$ cat src/rtl/alu_pipe_hs.sv
// Registered ALU with valid/ready command and result handshakes.
// Define ALU_MUL_EN to build the iterative shift-add multiplier (op 110); otherwise op 110 is illegal.
module alu_pipe_hs #(
    parameter int WIDTH = 4,
    parameter int CNT_W = $clog2(WIDTH) + 1
) (
    input  logic               clk,
    input  logic               rst_n,
    input  logic               in_valid,
    output logic               in_ready,
    input  logic [2:0]         op,
    input  logic [WIDTH-1:0]   a,
    input  logic [WIDTH-1:0]   b,
    output logic               out_valid,
    input  logic               out_ready,
    output logic [2*WIDTH-1:0] result,
    output logic               equal,
    output logic               greater,
    output logic               lesser,
    output logic               err
);

    // Handshake: a transfer happens on a rising edge where valid && ready are both 1.
    // Sources hold their payload stable until that edge; results are frozen while
    // out_valid is 1 and out_ready is 0.

    localparam int RW = 2 * WIDTH;

    localparam logic [2:0] OP_ADD = 3'b000;
    localparam logic [2:0] OP_SUB = 3'b001;
    localparam logic [2:0] OP_CMP = 3'b010;
    localparam logic [2:0] OP_AND = 3'b011;
    localparam logic [2:0] OP_OR  = 3'b100;
    localparam logic [2:0] OP_XOR = 3'b101;

    logic            out_valid_q, out_valid_d;
    logic [RW-1:0]   result_q, result_d;
    logic            equal_q, equal_d;
    logic            greater_q, greater_d;
    logic            lesser_q, lesser_d;
    logic            err_q, err_d;

    logic            accept;
    logic [WIDTH:0]  sum;
    logic [WIDTH:0]  diff;
    logic [RW-1:0]   alu_res;
    logic            alu_err;

`ifdef ALU_MUL_EN
    localparam logic [2:0] OP_MUL = 3'b110;

    typedef enum logic {
        S_IDLE = 1'b0,
        S_MUL  = 1'b1
    } state_t;

    state_t            state_q, state_d;
    logic [CNT_W-1:0]  cnt_q, cnt_d;
    logic [RW-1:0]     prod_q, prod_d;
    logic [WIDTH-1:0]  mcand_q, mcand_d;
    logic [WIDTH-1:0]  mplier_q, mplier_d;
    logic [WIDTH-1:0]  bit_sel;
    logic [RW-1:0]     addend;
    logic              mul_bit;
    logic              mul_last;

    assign in_ready = (state_q == S_IDLE) && (!out_valid_q || out_ready);
    assign bit_sel  = {{(WIDTH-1){1'b0}}, 1'b1} << cnt_q;
    assign mul_bit  = |(mplier_q & bit_sel);
    assign addend   = {{WIDTH{1'b0}}, mcand_q} << cnt_q;
    assign mul_last = (cnt_q == CNT_W'(WIDTH - 1));
`else
    assign in_ready = !out_valid_q || out_ready;
`endif

    assign accept = in_valid && in_ready;
    assign sum    = {1'b0, a} + {1'b0, b};
    assign diff   = {1'b0, a} - {1'b0, b};

    // Single-cycle ops; anything not listed here (incl. op 110 without the multiplier) is illegal.
    always_comb begin
        alu_res = '0;
        alu_err = 1'b0;
        case (op)
            OP_ADD:  alu_res[WIDTH:0]   = sum;
            OP_SUB:  alu_res[WIDTH:0]   = diff;
            OP_CMP:  alu_res            = '0;
            OP_AND:  alu_res[WIDTH-1:0] = a & b;
            OP_OR:   alu_res[WIDTH-1:0] = a | b;
            OP_XOR:  alu_res[WIDTH-1:0] = a ^ b;
            default: alu_err            = 1'b1;
        endcase
    end

    always_comb begin
        out_valid_d = out_valid_q;
        result_d    = result_q;
        equal_d     = equal_q;
        greater_d   = greater_q;
        lesser_d    = lesser_q;
        err_d       = err_q;
`ifdef ALU_MUL_EN
        state_d     = state_q;
        cnt_d       = cnt_q;
        prod_d      = prod_q;
        mcand_d     = mcand_q;
        mplier_d    = mplier_q;
`endif

        if (out_valid_q && out_ready) begin
            out_valid_d = 1'b0;
        end

        if (accept) begin
`ifdef ALU_MUL_EN
            if (op == OP_MUL) begin
                state_d  = S_MUL;
                cnt_d    = '0;
                prod_d   = '0;
                mcand_d  = a;
                mplier_d = b;
                err_d    = 1'b0;
            end else
`endif
            begin
                result_d    = alu_res;
                err_d       = alu_err;
                equal_d     = (a == b);
                greater_d   = (a > b);
                lesser_d    = (a < b);
                out_valid_d = 1'b1;
            end
        end

`ifdef ALU_MUL_EN
        // One multiplier bit per cycle; the last iteration publishes the product directly.
        if (state_q == S_MUL) begin
            prod_d = prod_q + (mul_bit ? addend : '0);
            cnt_d  = cnt_q + CNT_W'(1);
            if (mul_last) begin
                result_d    = prod_d;
                equal_d     = (mcand_q == mplier_q);
                greater_d   = (mcand_q > mplier_q);
                lesser_d    = (mcand_q < mplier_q);
                out_valid_d = 1'b1;
                state_d     = S_IDLE;
            end
        end
`endif
    end

    always_ff @(posedge clk or negedge rst_n) begin
        if (!rst_n) begin
            out_valid_q <= 1'b0;
            result_q    <= '0;
            equal_q     <= 1'b0;
            greater_q   <= 1'b0;
            lesser_q    <= 1'b0;
            err_q       <= 1'b0;
        end else begin
            out_valid_q <= out_valid_d;
            result_q    <= result_d;
            equal_q     <= equal_d;
            greater_q   <= greater_d;
            lesser_q    <= lesser_d;
            err_q       <= err_d;
        end
    end

`ifdef ALU_MUL_EN
    always_ff @(posedge clk or negedge rst_n) begin
        if (!rst_n) begin
            state_q  <= S_IDLE;
            cnt_q    <= '0;
            prod_q   <= '0;
            mcand_q  <= '0;
            mplier_q <= '0;
        end else begin
            state_q  <= state_d;
            cnt_q    <= cnt_d;
            prod_q   <= prod_d;
            mcand_q  <= mcand_d;
            mplier_q <= mplier_d;
        end
    end
`endif

    assign out_valid = out_valid_q;
    assign result    = result_q;
    assign equal     = equal_q;
    assign greater   = greater_q;
    assign lesser    = lesser_q;
    assign err       = err_q;

endmodule
$ cat config.mk
export PLATFORM = ihp-sg13g2
export DESIGN_NAME = alu_pipe_hs
export DESIGN_NICKNAME = d
export VERILOG_FILES = /design/src/rtl/alu_pipe_hs.sv
export SDC_FILE = /design/constraint.sdc
export NUM_CORES = 1
export LEC_CHECK = 0
export BUFFER_PORTS_ARGS = -buffer_cell sg13g2_buf_2
export CAP_MARGIN = 0
export CORE_MARGIN = 20
export CORE_UTILIZATION = 30
export DETAILED_ROUTE_END_ITERATION = 10
export PLACE_DENSITY = 0.52
export SYNTH_ARGS = -nofsm -noshare
export SYNTH_HDL_FRONTEND = slang
export SYNTH_SLANG_ARGS = --single-unit
export TNS_END_PERCENT = 30
$ cat constraint.sdc
create_clock -name clk -period 1.2 [get_ports clk]
set_input_delay 0.24 -clock clk [delete_from_list [all_inputs] [get_ports clk]]
set_output_delay 0.24 -clock clk [all_outputs]
set_load 0.05 [all_outputs]
$ cat ihp-sg13g2_excerpts/config.mk
# Excerpt of ihp-sg13g2/config.mk
# A value set with ?= is a default, which the design's own settings replace.
export DONT_USE_CELLS += \
sg13g2_lgcp_1 \
sg13g2_sighold \
sg13g2_slgcp_1 \
sg13g2_dfrbp_2
export IO_PLACER_V ?= Metal2
export IO_PLACER_H ?= Metal3
export CORE_MARGIN ?= 17.5
export PLACE_DENSITY ?= 0.65
export MIN_ROUTING_LAYER    ?= Metal2
export MAX_ROUTING_LAYER    ?= Metal5
$ cat ihp-sg13g2_excerpts/tech.lef
# Excerpt of ihp-sg13g2/lef/sg13g2_tech.lef
LAYER Metal1
  TYPE ROUTING ;
  DIRECTION HORIZONTAL ;
  PITCH 0.42 ;
  WIDTH 0.16 ;
END Metal1
LAYER Metal2
  TYPE ROUTING ;
  DIRECTION VERTICAL ;
  PITCH 0.48 ;
  WIDTH 0.20 ;
END Metal2
LAYER Metal3
  TYPE ROUTING ;
  DIRECTION HORIZONTAL ;
  PITCH 0.42 ;
  WIDTH 0.20 ;
END Metal3
LAYER Metal4
  TYPE ROUTING ;
  DIRECTION VERTICAL ;
  PITCH 0.48 ;
  WIDTH 0.20 ;
END Metal4
LAYER Metal5
  TYPE ROUTING ;
  DIRECTION HORIZONTAL ;
  PITCH 0.42 ;
  WIDTH 0.20 ;
END Metal5
# Excerpt of ihp-sg13g2/lef/sg13g2_stdcell.lef
SITE CoreSite
  CLASS CORE ;
  SIZE 0.48 BY 3.78 ;
END CoreSite
$ cat ihp-sg13g2_excerpts/setRC.tcl
# Excerpt of ihp-sg13g2/setRC.tcl
# Resistance in kohm and capacitance in pF, per um of wire. Final timing uses extracted values instead.
set_layer_rc -layer Metal2 -resistance 2.53519E-03 -capacitance 1.69121E-04
set_layer_rc -layer Metal3 -resistance 1.54329E-03 -capacitance 1.82832E-04
set_layer_rc -layer Metal4 -resistance 6.31424E-04 -capacitance 1.66454E-04
set_layer_rc -layer Metal5 -resistance 6.84051E-04 -capacitance 8.57431E-05
set_wire_rc -signal -resistance 2.07259E-03 -capacitance 1.73072E-04
set_wire_rc -clock -resistance 2.48603E-03 -capacitance 1.44812E-04
$ cat ihp-sg13g2_excerpts/cells.lib
/* An excerpt, not the whole library; the values are those that the flow read. Cells: for some kinds
   of gate, the type with the most instances after synthesis of run 1. Some cells of the worst setup
   path after layout of run 1 are included. Some of that path's arcs have their delay table, with
   only the index points near the path's slews and loads. Where several tables fit an arc's edges,
   the slowest sets its delay; tables that set no delay on this path are left out. The other tables
   are samples, cut to their first index points. Other cells, attributes and tables are omitted. */
/* ihp-sg13g2/lib/sg13g2_stdcell_typ_1p20V_25C.lib */
library (sg13g2_stdcell_typ_1p20V_25C) {
  delay_model : table_lookup;
  capacitive_load_unit (1,pf);
  leakage_power_unit : "1pW";
  time_unit : "1ns";
  voltage_unit : "1V";
  input_threshold_pct_fall : 50;
  input_threshold_pct_rise : 50;
  nom_temperature : 25;
  nom_voltage : 1.2;
  output_threshold_pct_fall : 50;
  output_threshold_pct_rise : 50;
  slew_lower_threshold_pct_fall : 20;
  slew_lower_threshold_pct_rise : 20;
  slew_upper_threshold_pct_fall : 80;
  slew_upper_threshold_pct_rise : 80;
  operating_conditions (sg13g2_stdcell_typ_1p20V_25C) {
    process : 1;
    temperature : 25;
    voltage : 1.2;
  }
  lu_table_template (TIMING_DELAY_7x7ds1) {
    variable_1 : input_net_transition;
    variable_2 : total_output_net_capacitance;
  }
  power_lut_template (passive_POWER_7x1ds1) {
    variable_1 : input_transition_time;
  }
  cell (sg13g2_a21oi_1) {
    area : 9.072;
    pin (Y) {
      direction : "output";
      function : "!((A1*A2)+B1)";
      timing () {
        related_pin : "A2";
        timing_sense : negative_unate;
        timing_type : combinational;
        cell_fall (TIMING_DELAY_7x7ds1) {
          index_1 ("0.0966, 0.174");
          index_2 ("0.001, 0.0234");
          values ( \
            "0.0725252, 0.175583", \
            "0.0914559, 0.207923" \
          );
        }
      }
    }
    pin (A1) {
      direction : "input";
      capacitance : 0.00301392;
    }
    pin (A2) {
      direction : "input";
      capacitance : 0.00304949;
    }
    pin (B1) {
      direction : "input";
      capacitance : 0.00287829;
    }
  }
  cell (sg13g2_a221oi_1) {
    area : 14.5152;
    pin (Y) {
      direction : "output";
      function : "!((A1*A2)+(B1*B2)+C1)";
      timing () {
        related_pin : "A1";
        timing_sense : negative_unate;
        timing_type : combinational;
        when : "(A2 * B1 * !B2 * !C1)";
        cell_rise (TIMING_DELAY_7x7ds1) {
          index_1 ("0.0186, 0.0966");
          index_2 ("0.001, 0.0234");
          values ( \
            "0.10679, 0.30735", \
            "0.135137, 0.3378" \
          );
        }
      }
    }
    pin (A1) {
      direction : "input";
      capacitance : 0.00296655;
    }
    pin (A2) {
      direction : "input";
      capacitance : 0.00300247;
    }
    pin (B1) {
      direction : "input";
      capacitance : 0.00292453;
    }
    pin (B2) {
      direction : "input";
      capacitance : 0.00302059;
    }
    pin (C1) {
      direction : "input";
      capacitance : 0.0028559;
    }
  }
  cell (sg13g2_a22oi_1) {
    area : 10.8486;
    pin (Y) {
      direction : "output";
      function : "!((A1*A2)+(B1*B2))";
      timing () {
        related_pin : "B2";
        timing_sense : negative_unate;
        timing_type : combinational;
        when : "(A1 * !A2)";
        cell_rise (TIMING_DELAY_7x7ds1) {
          index_1 ("0.0186, 0.0966");
          index_2 ("0.001, 0.0234");
          values ( \
            "0.0488768, 0.181292", \
            "0.0767183, 0.216653" \
          );
        }
      }
    }
    pin (A1) {
      direction : "input";
      capacitance : 0.00310361;
    }
    pin (A2) {
      direction : "input";
      capacitance : 0.00309569;
    }
    pin (B1) {
      direction : "input";
      capacitance : 0.00303787;
    }
    pin (B2) {
      direction : "input";
      capacitance : 0.00301539;
    }
  }
  cell (sg13g2_buf_1) {
    area : 7.2576;
    pin (X) {
      direction : "output";
      function : "A";
      timing () {
        related_pin : "A";
        timing_sense : positive_unate;
        timing_type : combinational;
        cell_rise (TIMING_DELAY_7x7ds1) {
          index_1 ("0.0186, 0.0966");
          index_2 ("0.0234, 0.039, 0.0648");
          values ( \
            "0.115315, 0.158891, 0.230819", \
            "0.149228, 0.192875, 0.26469" \
          );
        }
      }
    }
    pin (A) {
      direction : "input";
      capacitance : 0.00226339;
    }
  }
  cell (sg13g2_buf_2) {
    area : 9.072;
    pin (X) {
      direction : "output";
      function : "A";
      timing () {
        related_pin : "A";
        timing_sense : positive_unate;
        timing_type : combinational;
        cell_rise (TIMING_DELAY_7x7ds1) {
          index_1 ("0.0186, 0.0966");
          index_2 ("0.001, 0.0468, 0.078");
          values ( \
            "0.0560683, 0.126202, 0.169967", \
            "0.0935084, 0.164723, 0.20844" \
          );
        }
      }
    }
    pin (A) {
      direction : "input";
      capacitance : 0.00261926;
    }
  }
  cell (sg13g2_dfrbpq_1) {
    area : 48.9888;
    cell_leakage_power : 510.516;
    pin (Q) {
      direction : "output";
      function : "IQ";
    }
    pin (CLK) {
      direction : "input";
      capacitance : 0.00276968;
      internal_power () {
        rise_power (passive_POWER_7x1ds1) {
          index_1 ("0.0186, 0.0966");
          values ( \
            "0.0110468, 0.0106605" \
          );
        }
      }
    }
    pin (D) {
      direction : "input";
      capacitance : 0.00141962;
    }
    pin (RESET_B) {
      direction : "input";
      capacitance : 0.00508666;
    }
    ff (IQ,IQN) {
      clear : "RESET_B'";
      clocked_on : "CLK";
      next_state : "D";
    }
  }
  cell (sg13g2_nand2_1) {
    area : 7.2576;
    cell_leakage_power : 81.2456;
    pin (Y) {
      direction : "output";
      function : "!(A*B)";
      timing () {
        related_pin : "B";
        timing_sense : negative_unate;
        timing_type : combinational;
        cell_fall (TIMING_DELAY_7x7ds1) {
          index_1 ("0.0966, 0.174");
          index_2 ("0.001, 0.0234");
          values ( \
            "0.0596944, 0.16506", \
            "0.0739712, 0.196359" \
          );
        }
      }
    }
    pin (A) {
      direction : "input";
      capacitance : 0.00288593;
    }
    pin (B) {
      direction : "input";
      capacitance : 0.00297812;
    }
  }
  cell (sg13g2_o21ai_1) {
    area : 9.072;
    cell_leakage_power : 126.64;
    pin (Y) {
      direction : "output";
      function : "!((A1+A2)*B1)";
    }
    pin (A1) {
      direction : "input";
      capacitance : 0.00337155;
    }
    pin (A2) {
      direction : "input";
      capacitance : 0.0033406;
    }
    pin (B1) {
      direction : "input";
      capacitance : 0.00320963;
    }
  }
  cell (sg13g2_xnor2_1) {
    area : 14.5152;
    pin (Y) {
      direction : "output";
      function : "!(A^B)";
      timing () {
        related_pin : "B";
        timing_sense : positive_unate;
        timing_type : combinational;
        when : "A";
        cell_rise (TIMING_DELAY_7x7ds1) {
          index_1 ("0.0966, 0.174, 0.3294");
          index_2 ("0.001, 0.0234");
          values ( \
            "0.100331, 0.168662", \
            "0.121679, 0.190904", \
            "0.151833, 0.223555" \
          );
        }
      }
    }
    pin (A) {
      direction : "input";
      capacitance : 0.00562179;
    }
    pin (B) {
      direction : "input";
      capacitance : 0.00508831;
    }
  }
}
# Word level (Yosys, flattened, before mapping)
# Index checks and enable logic that the tools add are counted.
# totals
reg_bits	10
out_inout_bits	14
wordCells	31
# op_classes
n_addsub	2
magnitude_cmp	2
n_eq_ne	6
mux	5
n_bitwise	3
reduce_logical	7
# op_table
operator	n
$pmux W4 S5	1
$eq A3 B2 Y1 const B	2
$eq A3 B3 Y1 const B	2
$reduce_or A6 Y1	1
$add A4 B4 Y5	1
$sub A4 B4 Y5	1
$and A4 B4 Y4	1
$eq A4 B4 Y1	1
$gt A4 B4 Y1	1
$lt A4 B4 Y1	1
$or A4 B4 Y4	1
$xor A4 B4 Y4	1
$eq A3 B1 Y1 const B	1
$logic_not A3 Y1	1
$mux W1	3
$logic_and A1 B1 Y1	2
$pmux W1 S2	1
$reduce_bool A2 Y1	1
$logic_not A1 Y1	1
$logic_or A1 B1 Y1	1

# Longest topological paths before layout
# Gate-level depths: netlist of run 1.
# logic_depth
ltp_word	4
ltp_mapped	6
depth_no_buf	5

# Least setup slack after synthesis of run 1
# OpenSTA, ideal clock, no wires.
# synth_path
path_kind	reg2reg
startpoint	register out_valid_q (netlist: out_valid)
endpoint	register equal_q (netlist: equal)
setup_ps	131
arrival_ps	1135
required_time_ps	1069
path_slack_ps	-66
stages_incl_launch_ff	6
period_less_slack_ps	1266
cell_sequence	dfrbpq_1 -> nand2b_1 -> nand2_1 -> buf_1 -> nand2_1 -> o21ai_1
# synth_between
elab_chain_cells	3
# synth_lines
item	line_no	text
start, declared	36	logic out_valid_q, out_valid_d;
start signal, assigned	161	out_valid_q <= out_valid_d;
$logic_not A1 Y1	73	assign in_ready = !out_valid_q || out_ready;
$logic_or A1 B1 Y1	73	
named net in_ready	10	output logic in_ready,
$logic_and A1 B1 Y1	76	assign accept = in_valid && in_ready;
end signal, assigned	163	equal_q <= equal_d;
end, declared	38	logic equal_q, equal_d;
# The timed path passes the listed nets, and every way through them passes these cells.
# A chain may end at the register's enable or synchronous reset.

# Final worst setup path of run 1
# layout_path
startpoint	input port b[0]
endpoint	register result_q[3] (netlist: result[3])
# layout_between
elab_chain_cells	2
word_cells_on_any_way	3
cone_classes	add/sub (2); mux (1)
# layout_lines
item	line_no	text
start, declared	13	input logic [WIDTH-1:0] b,
$sub A4 B4 Y5 or $add A4 B4 Y5 (tied branches)	78, 77	
$pmux W4 S5 (*)	84	case (op)
end signal, assigned	162	result_q <= result_d;
end, declared	37	logic [RW-1:0] result_q, result_d;
# Mark *: on every way between the ends. The rest lies on a longest branch, timed or not.

# The excerpt's cells in the synthesized netlist of run 1
# synth_cell_usage
cell	n	area_um2
nand2_1	16	116.1
o21ai_1	12	108.9
dfrbpq_1	10	489.9
xnor2_1	7	101.6
a21oi_1	6	54.4
a221oi_1	5	72.6
a22oi_1	4	43.4
buf_1	4	29.0
buf_2	3	27.2
types not in the excerpt (18)	60	613.3
all cells	127	1656.4

# Slew, load and delay along the final worst setup path of run 1
# With extracted wires. A load is pins plus wire; the timer also models wire resistance, so a delay can differ from the table's value at that load.
# layout_path_start
path_kind	in2reg
port_arrival_ns	0.2400
# layout_arcs
cell	arc	edge_in_out	wire_delay_in_ns	input_transition_ns	output_load_pF	cell_delay_ns
buf_2	A->X	rise->rise	0.0000	0.0001	0.0107	0.0619
buf_1	A->X	rise->rise	0.0001	0.0318	0.0247	0.1247
a21oi_1	A2->Y	rise->fall	0.0000	0.1068	0.0113	0.1231
a221oi_1	A1->Y	fall->rise	0.0002	0.0893	0.0157	0.2656
xnor2_1	B->Y	rise->rise	0.0003	0.2551	0.0040	0.1468
nand2_1	B->Y	rise->fall	0.0000	0.0994	0.0058	0.0828
a22oi_1	B2->Y	fall->rise	0.0001	0.0512	0.0029	0.0722
# layout_path_end
arrival_ns	1.1179
required_time_ns	1.2431
path_slack_ns	0.1252

==> results.md, run 1 <==
- Logic pwr share: 0.295
- Post-synthesis sequential area ratio: 0.296
- Tapcell Cnt: 0
- Routed WL per cell: 21.6 um
- Ys Warns: 1
- NetSw: 0.000277 W
- Clk pwr share: 0.180
- CTS tree: built
- Fmax: 0.930 GHz
- Layout Utilization: 0.380
- Vias in the first global route: 968
- Final Max Tran Viols: 0
- CP Depth: 7
- CP max FO: 5
- Slowest CP cell: a221oi_1
- Pin count of the biggest net entering global routing: 9
- # resized after CTS: 0
- Reg power frac: 0.525
- Vias/cell: 5.70
- DR DRC count: 0
- Final Hold Viols: 0
- Die H: 114 um
- Lkg Pwr: 198 nW
- H-Tree Level Count: 1
- Ant diodes: 0
- Die W: 114 um
- Synth Instances: 127
- Vias: 923
- Cell area after synthesis: 0.00166 sq mm
- Post-synthesis register bit count: 10
- Critical Path End: result[3]$_DFFE_PN0P_
- Die ar.: 0.0131 sq mm
- Internal power: 0.000700 W
- Num ports: 29
- Area grow syn2layout: 15.2%
- Period utilization: 0.896
- Clock Pin Slew Worst Setup and Hold Paths: 0.04 ns
- CP arrival: 1.12 ns
- DRT iter0 DRCs: 54
- IO buf count: 25
- Critical R2R Launch: out_valid$_DFFE_PN0P_
- Worst skew pair latency: 0.17 ns
- Max-slew headroom: 0.898
- Drt pass-1 iters: 4
- Worst clock skew: 0.00247 ns
- Grt ovf: 0
- Final net count: 178
- Worst VDD drop: 2.01 mV
- RSZ-0062 raised after global routing: false
- DRT Wirelength: 3500 um
- Postcts setup bufs: 0
- GP Congestion: 0.507
- Reg2reg path depth: 5
- FF-to-FF End: result[3]$_DFFE_PN0P_
- Worst path max stage delay: 0.27 ns
- Initial antenna violation count: 0
- Power Density: 512 mW/mm^2
- Share of cells above drive strength 1: 0.198
- Max-fanout violation count: 0
- Net Sw Frac: 0.283
- Worst Hold Class: in -> async
- Core area: 0.00503 sq mm
- CTS Root Cell: buf_4
- CP top delay family: compound AO/OA/AOI/OAI gates
- Initial Utilization: 0.329
- First-pass GRT wire length: 5650 um
- Global Route Usage Sum: 0.0390
- Final setup fails: 0
- Actual slew at the worst max-slew pin: 0.255 ns
- CP endpoint kind: flip-flop
- Crit path from: b[0]
- Clock Path Buffers: 2
- Syn Area/Cell: 13.0 sq um
- Critical path class: in -> reg
- Hold Slack: 0.243 ns
- Num rows: 18
- R2R setup slack: 0.33 ns
- WP data required: 1.24 ns
- Num Clock Sinks: 10
- Clock period minus worst slack: 1.07 ns
- DP HPWL: 2980 um
- Outcome: finished clean
- Num CTS Buffers: 3
- Max-cap viol count: 0
- Antenna Nets Post-Route: 0
- Number of distinct library cells after synthesis: 27
- Crit path buf inv count: 2
- CTS Hold Bufs: 0
- Cell Chain, Critical Path: buf_2, buf_1, a21oi_1, a221oi_1, xnor2_1, nand2_1, a22oi_1
- FILL cells: 351
- Crit path launch type: input port
[layout make-up]
class	count	area, sq um	share of cell area
Timing Repair Buffer	40	339	0.178
Inverter	7	38.1	0.0200
Tie cell	3	21.8	0.0114
Sequential cell	10	492	0.258
Multi-Input combinational cell	98	967	0.507
Clock buffer	4	50.8	0.0266
[sequential cells by signal (all words and copies together) (netlist names)]
name,cells
greater,1
err,1
equal,1
result,5
out_valid,1
lesser,1
[stage by stage]
stage               cell area, sq um  setup WS, ns  setup TNS [ns]  instances  power (W)
CTS                             1910         0.135               0        162   0.000985
global route                    1910        0.0110               0        162    0.00103
global placement                1860       -0.0242         -0.0242        158   0.000805
detailed placement              1860       -0.0446         -0.0446        158   0.000808
finish                          1910         0.125               0        162   0.000976
floorplan                       1670        0.0381               0        129   0.000727
[kinds of logic after synthesis]
family | synth area share
flops | 0.296
compound gates | 0.193
other cells | 0.00438
buf+inv | 0.116
simple gates | 0.292
mux | 0.0110
xor+xnor | 0.0876
[per-layer routing]
| metal | track usage | wire [um] | vias to the layer above | part of all wire |
|---|---|---|---|---|
| Metal3 | 0.0656 | 1750 | 22 | 0.50 |
| Metal4 | 0 | 72 | 0 | 0.021 |
| Metal2 | 0.0939 | 1680 | 396 | 0.48 |
| Metal1 | - | - | 505 | - |
| Metal5 | 0 | 0 | - | 0 |
[synthesized netlist by cell type, drive strengths merged]
cell	count	area (sq um)
inv	7	38.1
nor3	3	27.2
or2	2	18.1
nand3b	1	12.7
a21o	2	25.4
a221oi	5	72.6
xor2	3	43.5
nand2	16	116
mux2	1	18.1
nand3	8	72.6
a22oi	4	43.4
nor2	7	50.8
buf	11	154
and2	4	36.3
nand2b	4	36.3
xnor2	7	102
nand4	3	32.7
dfrbpq	10	490
nor2b	9	81.6
o21ai	12	109
a21oi	7	68.9
tielo	1	7.26
[worst min-delay path by stage]
| stage | from | slack [ns] | cells after the start | to |
|---|---|---|---|---|
| final | rst_n | 0.24 | 1 | result[0]$_DFFE_PN0P_ |
| after global routing | rst_n | 0.24 | 1 | result[0]$_DFFE_PN0P_ |
| after CTS | rst_n | 0.24 | 1 | result[1]$_DFFE_PN0P_ |
| after detailed placement | equal$_DFFE_PN0P_ | 0.28 | 2 | equal$_DFFE_PN0P_ |
| after global placement | result[1]$_DFFE_PN0P_ | 0.27 | 2 | result[1]$_DFFE_PN0P_ |
| after floorplan | rst_n | 0.34 | 0 | equal$_DFFE_PN0P_ |
[power groups by stage]
stage	Combinational [W]	Sequential, W	Clock [W]
after floorplan	0.000139	0.000588	0
after global placement	0.000288	0.000517	0
after detailed placement	0.000290	0.000518	0
after CTS	0.000291	0.000513	0.000181
after global routing	0.000315	0.000516	0.000196
final	0.000289	0.000512	0.000176
[layout by cell type (no fill, tap or decap), drive strengths merged]
master,synthesis,final
a22oi,4,4
o21ai,12,12
tielo,1,3
xnor2,7,7
nor2b,9,9
or2,2,2
nand2b,4,4
mux2,1,1
xor2,3,3
a21o,2,2
dfrbpq,10,10
buf,11,44
nor3,3,3
nand2,16,16
and2,4,4
nand4,3,3
nor2,7,7
inv,7,7
nand3,8,8
a21oi,7,7
nand3b,1,1
a221oi,5,5
Power figures use the tool's default switching activity.
==> run 2: changes to the inputs <==
PLACE_DENSITY = unset   (was 0.52)
==> run 2 against run 1 <==
Against the previous run: combinational power is essentially flat; register-to-register slack gained 0.02 ns; first-iteration DRC count grew 26%; power shrank 0.44%; non-clock buffer count shrank 3; maximum frequency grew 7.2%; cell area shrank 1.2%; sequential share of layout area grew 0.32 points; global-route usage grew 0.21 points; core utilization shrank 0.47 points; sequential power is essentially flat; clock skew grew 0.00063 ns; critical path type unchanged; largest cell class unchanged.
==> results.md, run 2 (synthesis gave the netlist of run 1 again) <==
- CP endpoint kind: flip-flop
- Pin count of the biggest net entering global routing: 9 (unchanged)
- DP HPWL: 2920 um (-1.9%)
- Most frequent cells in the layout: buf_2 (26), nand2_1 (16), o21ai_1 (12), buf_1 (12)
- Grt ovf: 0 (unchanged)
- H-Tree Level Count: 1 (unchanged)
- Crit path launch type: input port
- Die ar.: 0.0131 sq mm (unchanged)
- IO buf count: 25 (unchanged)
- DR DRC count: 0 (unchanged)
- CP arrival: 1.06 ns (-0.06 ns)
- Outcome: finished clean
- Critical R2R Launch: out_valid$_DFFE_PN0P_
- Max-slew headroom: 0.900 (+0.00189)
- Clock period minus worst slack: 1.00 ns (-0.0722 ns)
- Vias: 923 (unchanged)
- Die H: 114 um (unchanged)
- Commonest non-fill, non-tap cell in the layout: buf_2
- Area grow syn2layout: 13.8%
- Setup TNS: 0 ns (unchanged)
- Final setup fails: 0 (unchanged)
- Antenna Nets Post-Route: 0 (unchanged)
- Vias in the first global route: 1024 (+5.8%)
- CP max FO: 7 (+2)
- Drt pass-1 iters: 4 (unchanged)
- Vias/cell: 5.81 (+1.9%)
- Clock Path Buffers: 2 (unchanged)
- # resized after CTS: 0 (unchanged)
- Worst clock skew: 0.00310 ns (+0.000631 ns)
- Routed WL per cell: 21.7 um (+0.81%)
- Reg2reg path depth: 5 (unchanged)
- Num CTS Buffers: 3 (unchanged)
- Actual slew at the worst max-slew pin: 0.250 ns (-0.00475 ns)
- GR Util Metal2: 0.105 (+0.0109)
- Slowest CP cell: mux2_1
- Num rows: 18 (unchanged)
- Lkg Pwr: 200 nW (+0.59%)
- Postcts setup bufs: 0 (unchanged)
- CTS Root Cell: buf_4
- Layout Utilization: 0.375 (-0.00469)
- Num Clock Sinks: 10 (unchanged)
- Critical path class: in -> reg
- Metal2 WL: 1790 um (+6.6%)
- Worst Hold Class: in -> async
- Max-cap viol count: 0 (unchanged)
- Setup WS post-layout: 0.197 ns (+0.0722 ns)
- RSZ-0062 raised after global routing: false
- WP data required: 1.25 ns (about the same)
- Initial antenna violation count: 0 (unchanged)
- Tapcell Cnt: 0 (unchanged)
- Global Route Usage Sum: 0.0412 (+0.00211)
- Metal3 Resource Use GR: 0.0647 (-0.000852)
- Max reg flops: 5 (unchanged)
- First-pass GRT wire length: 6030 um (+6.6%)
- Share of cells above drive strength 1: 0.195 (-0.00256)
- Initial Utilization: 0.329 (unchanged)
- Period utilization: 0.835 (-0.0602)
- Worst VDD drop: 0.798 mV (-60%)
- GP Congestion: 0.484 (-4.6%)
- Power Density: 516 mW/mm^2 (+0.81%)
- Worst skew pair latency: 0.17 ns (about the same)
- CTS Hold Bufs: 0 (unchanged)
- DRT Wirelength: 3460 um (-1.1%)
- Routed Metal3 length: 1630 um (-6.5%)
- Clock Pin Slew Worst Setup and Hold Paths: 0.04 ns (about the same)
- Placement Setup Slack: 0.0133 ns (+0.0579 ns)
- Final net count: 175 (-1.7%)
- Max-fanout violation count: 0 (unchanged)
- Final Max Tran Viols: 0 (unchanged)
- Core area: 0.00503 sq mm (unchanged)
- Fmax: 0.997 GHz (+7.2%)
- Die W: 114 um (unchanged)
- Worst path max stage delay: 0.18 ns (-0.09 ns)
- Final Hold Viols: 0 (unchanged)
- DRT iter0 DRCs: 68 (+26%)
- Cell Chain, Critical Path: buf_2, xor2_1, nand3_1, mux2_1, a221oi_1, o21ai_1
- Num ports: 29 (unchanged)
- FF-to-FF End: result[3]$_DFFE_PN0P_
- Metal4 WL post-DR: 38 um (-47%)
- Global route hottest layer: Metal2
- Ant diodes: 0 (unchanged)
- CTS tree: built
- Metal4 Use GR: 0 (unchanged)
- R2R setup slack: 0.35 ns (+0.02 ns)
==> run 2: worst max path at each step <==
stage                           from  depth (start not counted)               endpoint
6_report                       op[0]                          6  result[1]$_DFFE_PN0P_
5_1_grt                         b[1]                          6    greater$_DFFE_PN0P_
4_1_cts                        op[0]                          6  result[1]$_DFFE_PN0P_
3_5_place_dp                   op[0]                          6  result[1]$_DFFE_PN0P_
3_3_place_gp                   op[0]                          6  result[1]$_DFFE_PN0P_
2_1_floorplan  out_valid$_DFFE_PN0P_                          5      equal$_DFFE_PN0P_
==> run 2: metrics by stage <==
step           std cells  cell area [sq um]  total power (W)  hold WS, ns
3_5_place_dp         155               1830         0.000805        0.277
2_1_floorplan        129               1670         0.000727        0.337
6_report             159               1890         0.000972        0.245
3_3_place_gp         155               1830         0.000800        0.271
5_1_grt              159               1890          0.00103        0.239
4_1_cts              159               1890         0.000978        0.245
==> run 2: metal layers <==
layer	vias to the layer above	share of wire
Metal2	418	0.52
Metal5	-	0
Metal3	8	0.47
Metal1	497	-
Metal4	0	0.011
==> run 2: final cells by class <==
class / instances / area [sq um]
Timing Repair Buffer: 37 / 316
Clock buffer: 4 / 50.8
Sequential cell: 10 / 492
Tie cell: 3 / 21.8
Inverter: 7 / 38.1
Multi-Input combinational cell: 98 / 967
Fill cell: 347 / 3140
==> run 2: power breakdown <==
group	internal, W	switching (W)
Combinational	0.0000954	0.000190
Clock	0.000101	0.0000721
Sequential	0.000501	0.0000123
==> run 2: critical path, delay by kind of cell <==
kind,cells,cell delay [ns]
xor gates and xnor gates,1,0.12
buffers and inverters,1,0.10
AOI/OAI and AO/OA,2,0.25
muxes,1,0.18
and+or+nand+nor,1,0.17
==> run 3: changes to the inputs <==
clock period = 0.8 ns   (was 1.2 ns; I/O delays follow)
==> run 3 against run 2 <==
Against the previous run: the flow now finishes with violations (setup timing); critical path depth up 2; hold slack lost 0.078 ns; global-route usage rose by 0.40 points; first-iteration DRC count increased by 22%; flip-flop and latch count did not move; final cell count grew 24%; critical path type unchanged; largest cell class unchanged.
==> results.md, run 3 (synthesis gave the netlist of run 1 again) <==
- Clock Path Buffers: 2 (unchanged)
- DRT Wirelength: 4100 um (+18%)
- RSZ-0062 raised after global routing: true
- Vias/cell: 5.51 (-5.0%)
- Worst skew pair latency: 0.17 ns (about the same)
- Commonest non-fill, non-tap cell in the layout: buf_1
- Worst clock skew: 0.00235 ns (-0.000753 ns)
- Net Sw Frac: 0.280 (-0.00261)
- Die ar.: 0.0131 sq mm (unchanged)
- Placement Setup Slack: -0.275 ns (-0.288 ns)
- Worst Hold Class: in -> reg
- CP endpoint kind: flip-flop
- R2R setup slack: -0.02 ns (-0.37 ns)
- Clock period minus worst slack: 0.868 ns
- Lkg Pwr: 178 nW (-11%)
- Clock Pin Slew Worst Setup and Hold Paths: 0.04 ns (about the same)
- Max-cap viol count: 0 (unchanged)
- Final Hold Viols: 0 (unchanged)
- Violated checks: setup timing
- DRT iter0 DRCs: 83 (+22%)
- Die W: 114 um (unchanged)
- Routed Metal3 length: 1700 um (+4.2%)
- Setup WS post-layout: -0.0682 ns (-0.266 ns)
- Power Density: 654 mW/mm^2 (+27%)
- NetSw: 0.000442 W (+61%)
- Clk pwr share: 0.166 (-0.012)
- Initial antenna violation count: 0 (unchanged)
- Share of cells above drive strength 1: 0.284 (+0.0893)
- Min-delay src: in_valid
- FF/Latch Area: 492 sq um (unchanged)
- Outcome: finished, violations left
- Die H: 114 um (unchanged)
- Num CTS Buffers: 3 (unchanged)
- CP arrival: 0.93 ns (-0.13 ns)
- Num rows: 18 (unchanged)
- Drt pass-1 iters: 4 (unchanged)
- Routed WL per cell: 20.8 um (-4.4%)
- Critical path class: in -> reg
- Final net count: 213 (+22%)
- Critical R2R Launch: out_valid$_DFFE_PN0P_
- Global Route Usage Sum: 0.0451 (+0.00398)
- GP Congestion: 0.473 (-2.3%)
- WP data required: 0.86 ns (-0.39 ns)
- Hold Slack: 0.168 ns (-0.0776 ns)
- Metal2 WL: 2290 um (+28%)
- Final Max Tran Viols: 0 (unchanged)
- Max-fanout violation count: 0 (unchanged)
- Area grow syn2layout: 45.9%
- Fmax: 1.15 GHz
- Crit path launch type: input port
- DP HPWL: 3250 um (+11%)
- Period utilization: 1.09
- CP max FO: 5 (-2)
- Actual slew at the worst max-slew pin: 0.193 ns (-0.0578 ns)
- Core area: 0.00503 sq mm (unchanged)
- CTS tree: built
- Layout Utilization: 0.481 (+0.106)
- CTS Root Cell: buf_4
- Internal power: 0.00114 W (+63%)
- FILL cells: 320 (-7.8%)
- Reg2reg path depth: 6 (+1)
- FF-to-FF End: result[2]$_DFFE_PN0P_
- Most frequent cells in the layout: buf_1 (35), buf_2 (29), nand2_1 (12), o21ai_1 (12), dfrbpq_1 (9)
- Num Clock Sinks: 10 (unchanged)
- Grt ovf: 0 (unchanged)
- DR DRC count: 0 (unchanged)
- Vias: 1086 (+18%)
- Multi-input combinational cell area: 0.00101 sq mm (+3.9%)
- Number of cells on the worst hold path: 2
- Worst VDD drop: 4.02 mV (+400%)
- Initial Utilization: 0.329 (unchanged)
- Final setup fails: 6 (+6)
- H-Tree Level Count: 1 (unchanged)
- Logic pwr share: 0.346 (+0.052)
- Reg power frac: 0.488 (-0.040)
- Hold EP: out_valid$_DFFE_PN0P_
- CTS Hold Bufs: 0 (unchanged)
- Max reg flops: 5 (unchanged)
- Metal4 WL post-DR: 103 um (+170%)
- Tapcell Cnt: 0 (unchanged)
- Ant diodes: 0 (unchanged)
- First-pass GRT wire length: 6530 um (+8.4%)
- Antenna Nets Post-Route: 0 (unchanged)
- Vias in the first global route: 1106 (+8.0%)
- Pin count of the biggest net entering global routing: 9 (unchanged)
- Max-slew headroom: 0.923 (+0.0231)
- Num ports: 29 (unchanged)
- IO buf count: 25 (unchanged)
==> run 3: cell count changes in the layout (fill, tap and decap cells not counted), sizes merged <==
cell / delta
buf: +38
==> run 3: worst max-delay path: stages <==
cell,delay (ns)
buf_16,0.06
buf_2,0.07
nor2b_2,0.07
a21oi_2,0.08
a221oi_1,0.22
buf_1,0.12
nor3_1,0.04
a21o_1,0.11
==> run 3: routing by layer <==
metal	up-vias	GRT usage	share of wire
Metal1	575	-	-
Metal2	489	0.125	0.56
Metal3	22	0.0633	0.42
Metal4	0	0	0.025
Metal5	-	0	0
==> run 3: timing repair <==
action                     in CTS  in global routing
pin swaps                      14                 14
setup buffers                   4                  4
setup endpoints to repair       7                 10
gates resized for setup        18                  9
==> run 3: area by class of cell <==
type / instances / area share
clock buffer: 4 / 0.0210
inverter: 7 / 0.0158
multi-input combinational: 98 / 0.416
sequential: 10 / 0.203
tie: 3 / 0.00901
timing repair buffer: 75 / 0.335
==> run 3: worst max-delay path by stage <==
stage | start | to | slack, ns
final | a[0] | greater$_DFFE_PN0P_ | -0.07
after global placement | a[0] | result[3]$_DFFE_PN0P_ | -0.24
after detailed placement | b[1] | result[4]$_DFFE_PN0P_ | -0.27
after floorplan | out_valid$_DFFE_PN0P_ | greater$_DFFE_PN0P_ | -0.27
after global routing | a[0] | greater$_DFFE_PN0P_ | -0.14
after CTS | op[0] | result[1]$_DFFE_PN0P_ | -0.05
==> run 3: stage by stage <==
stage	instance area, sq um	power, W	setup TNS, ns	instances
after CTS	2330	0.00157	-0.177	193
after global routing	2420	0.00166	-0.772	197
after detailed placement	2100	0.00126	-1.84	185
after global placement	2100	0.00125	-1.57	185
after floorplan	1700	0.00110	-2.05	129
final	2420	0.00158	-0.220	197
==> run 3: power groups by stage <==
stage	clock, W	sequential (W)	combinational, W
CTS	0.000271	0.000771	0.000524
global placement	0	0.000777	0.000470
detailed placement	0	0.000778	0.000480
global route	0.000294	0.000775	0.000593
floorplan	0	0.000882	0.000218
finish	0.000262	0.000771	0.000547
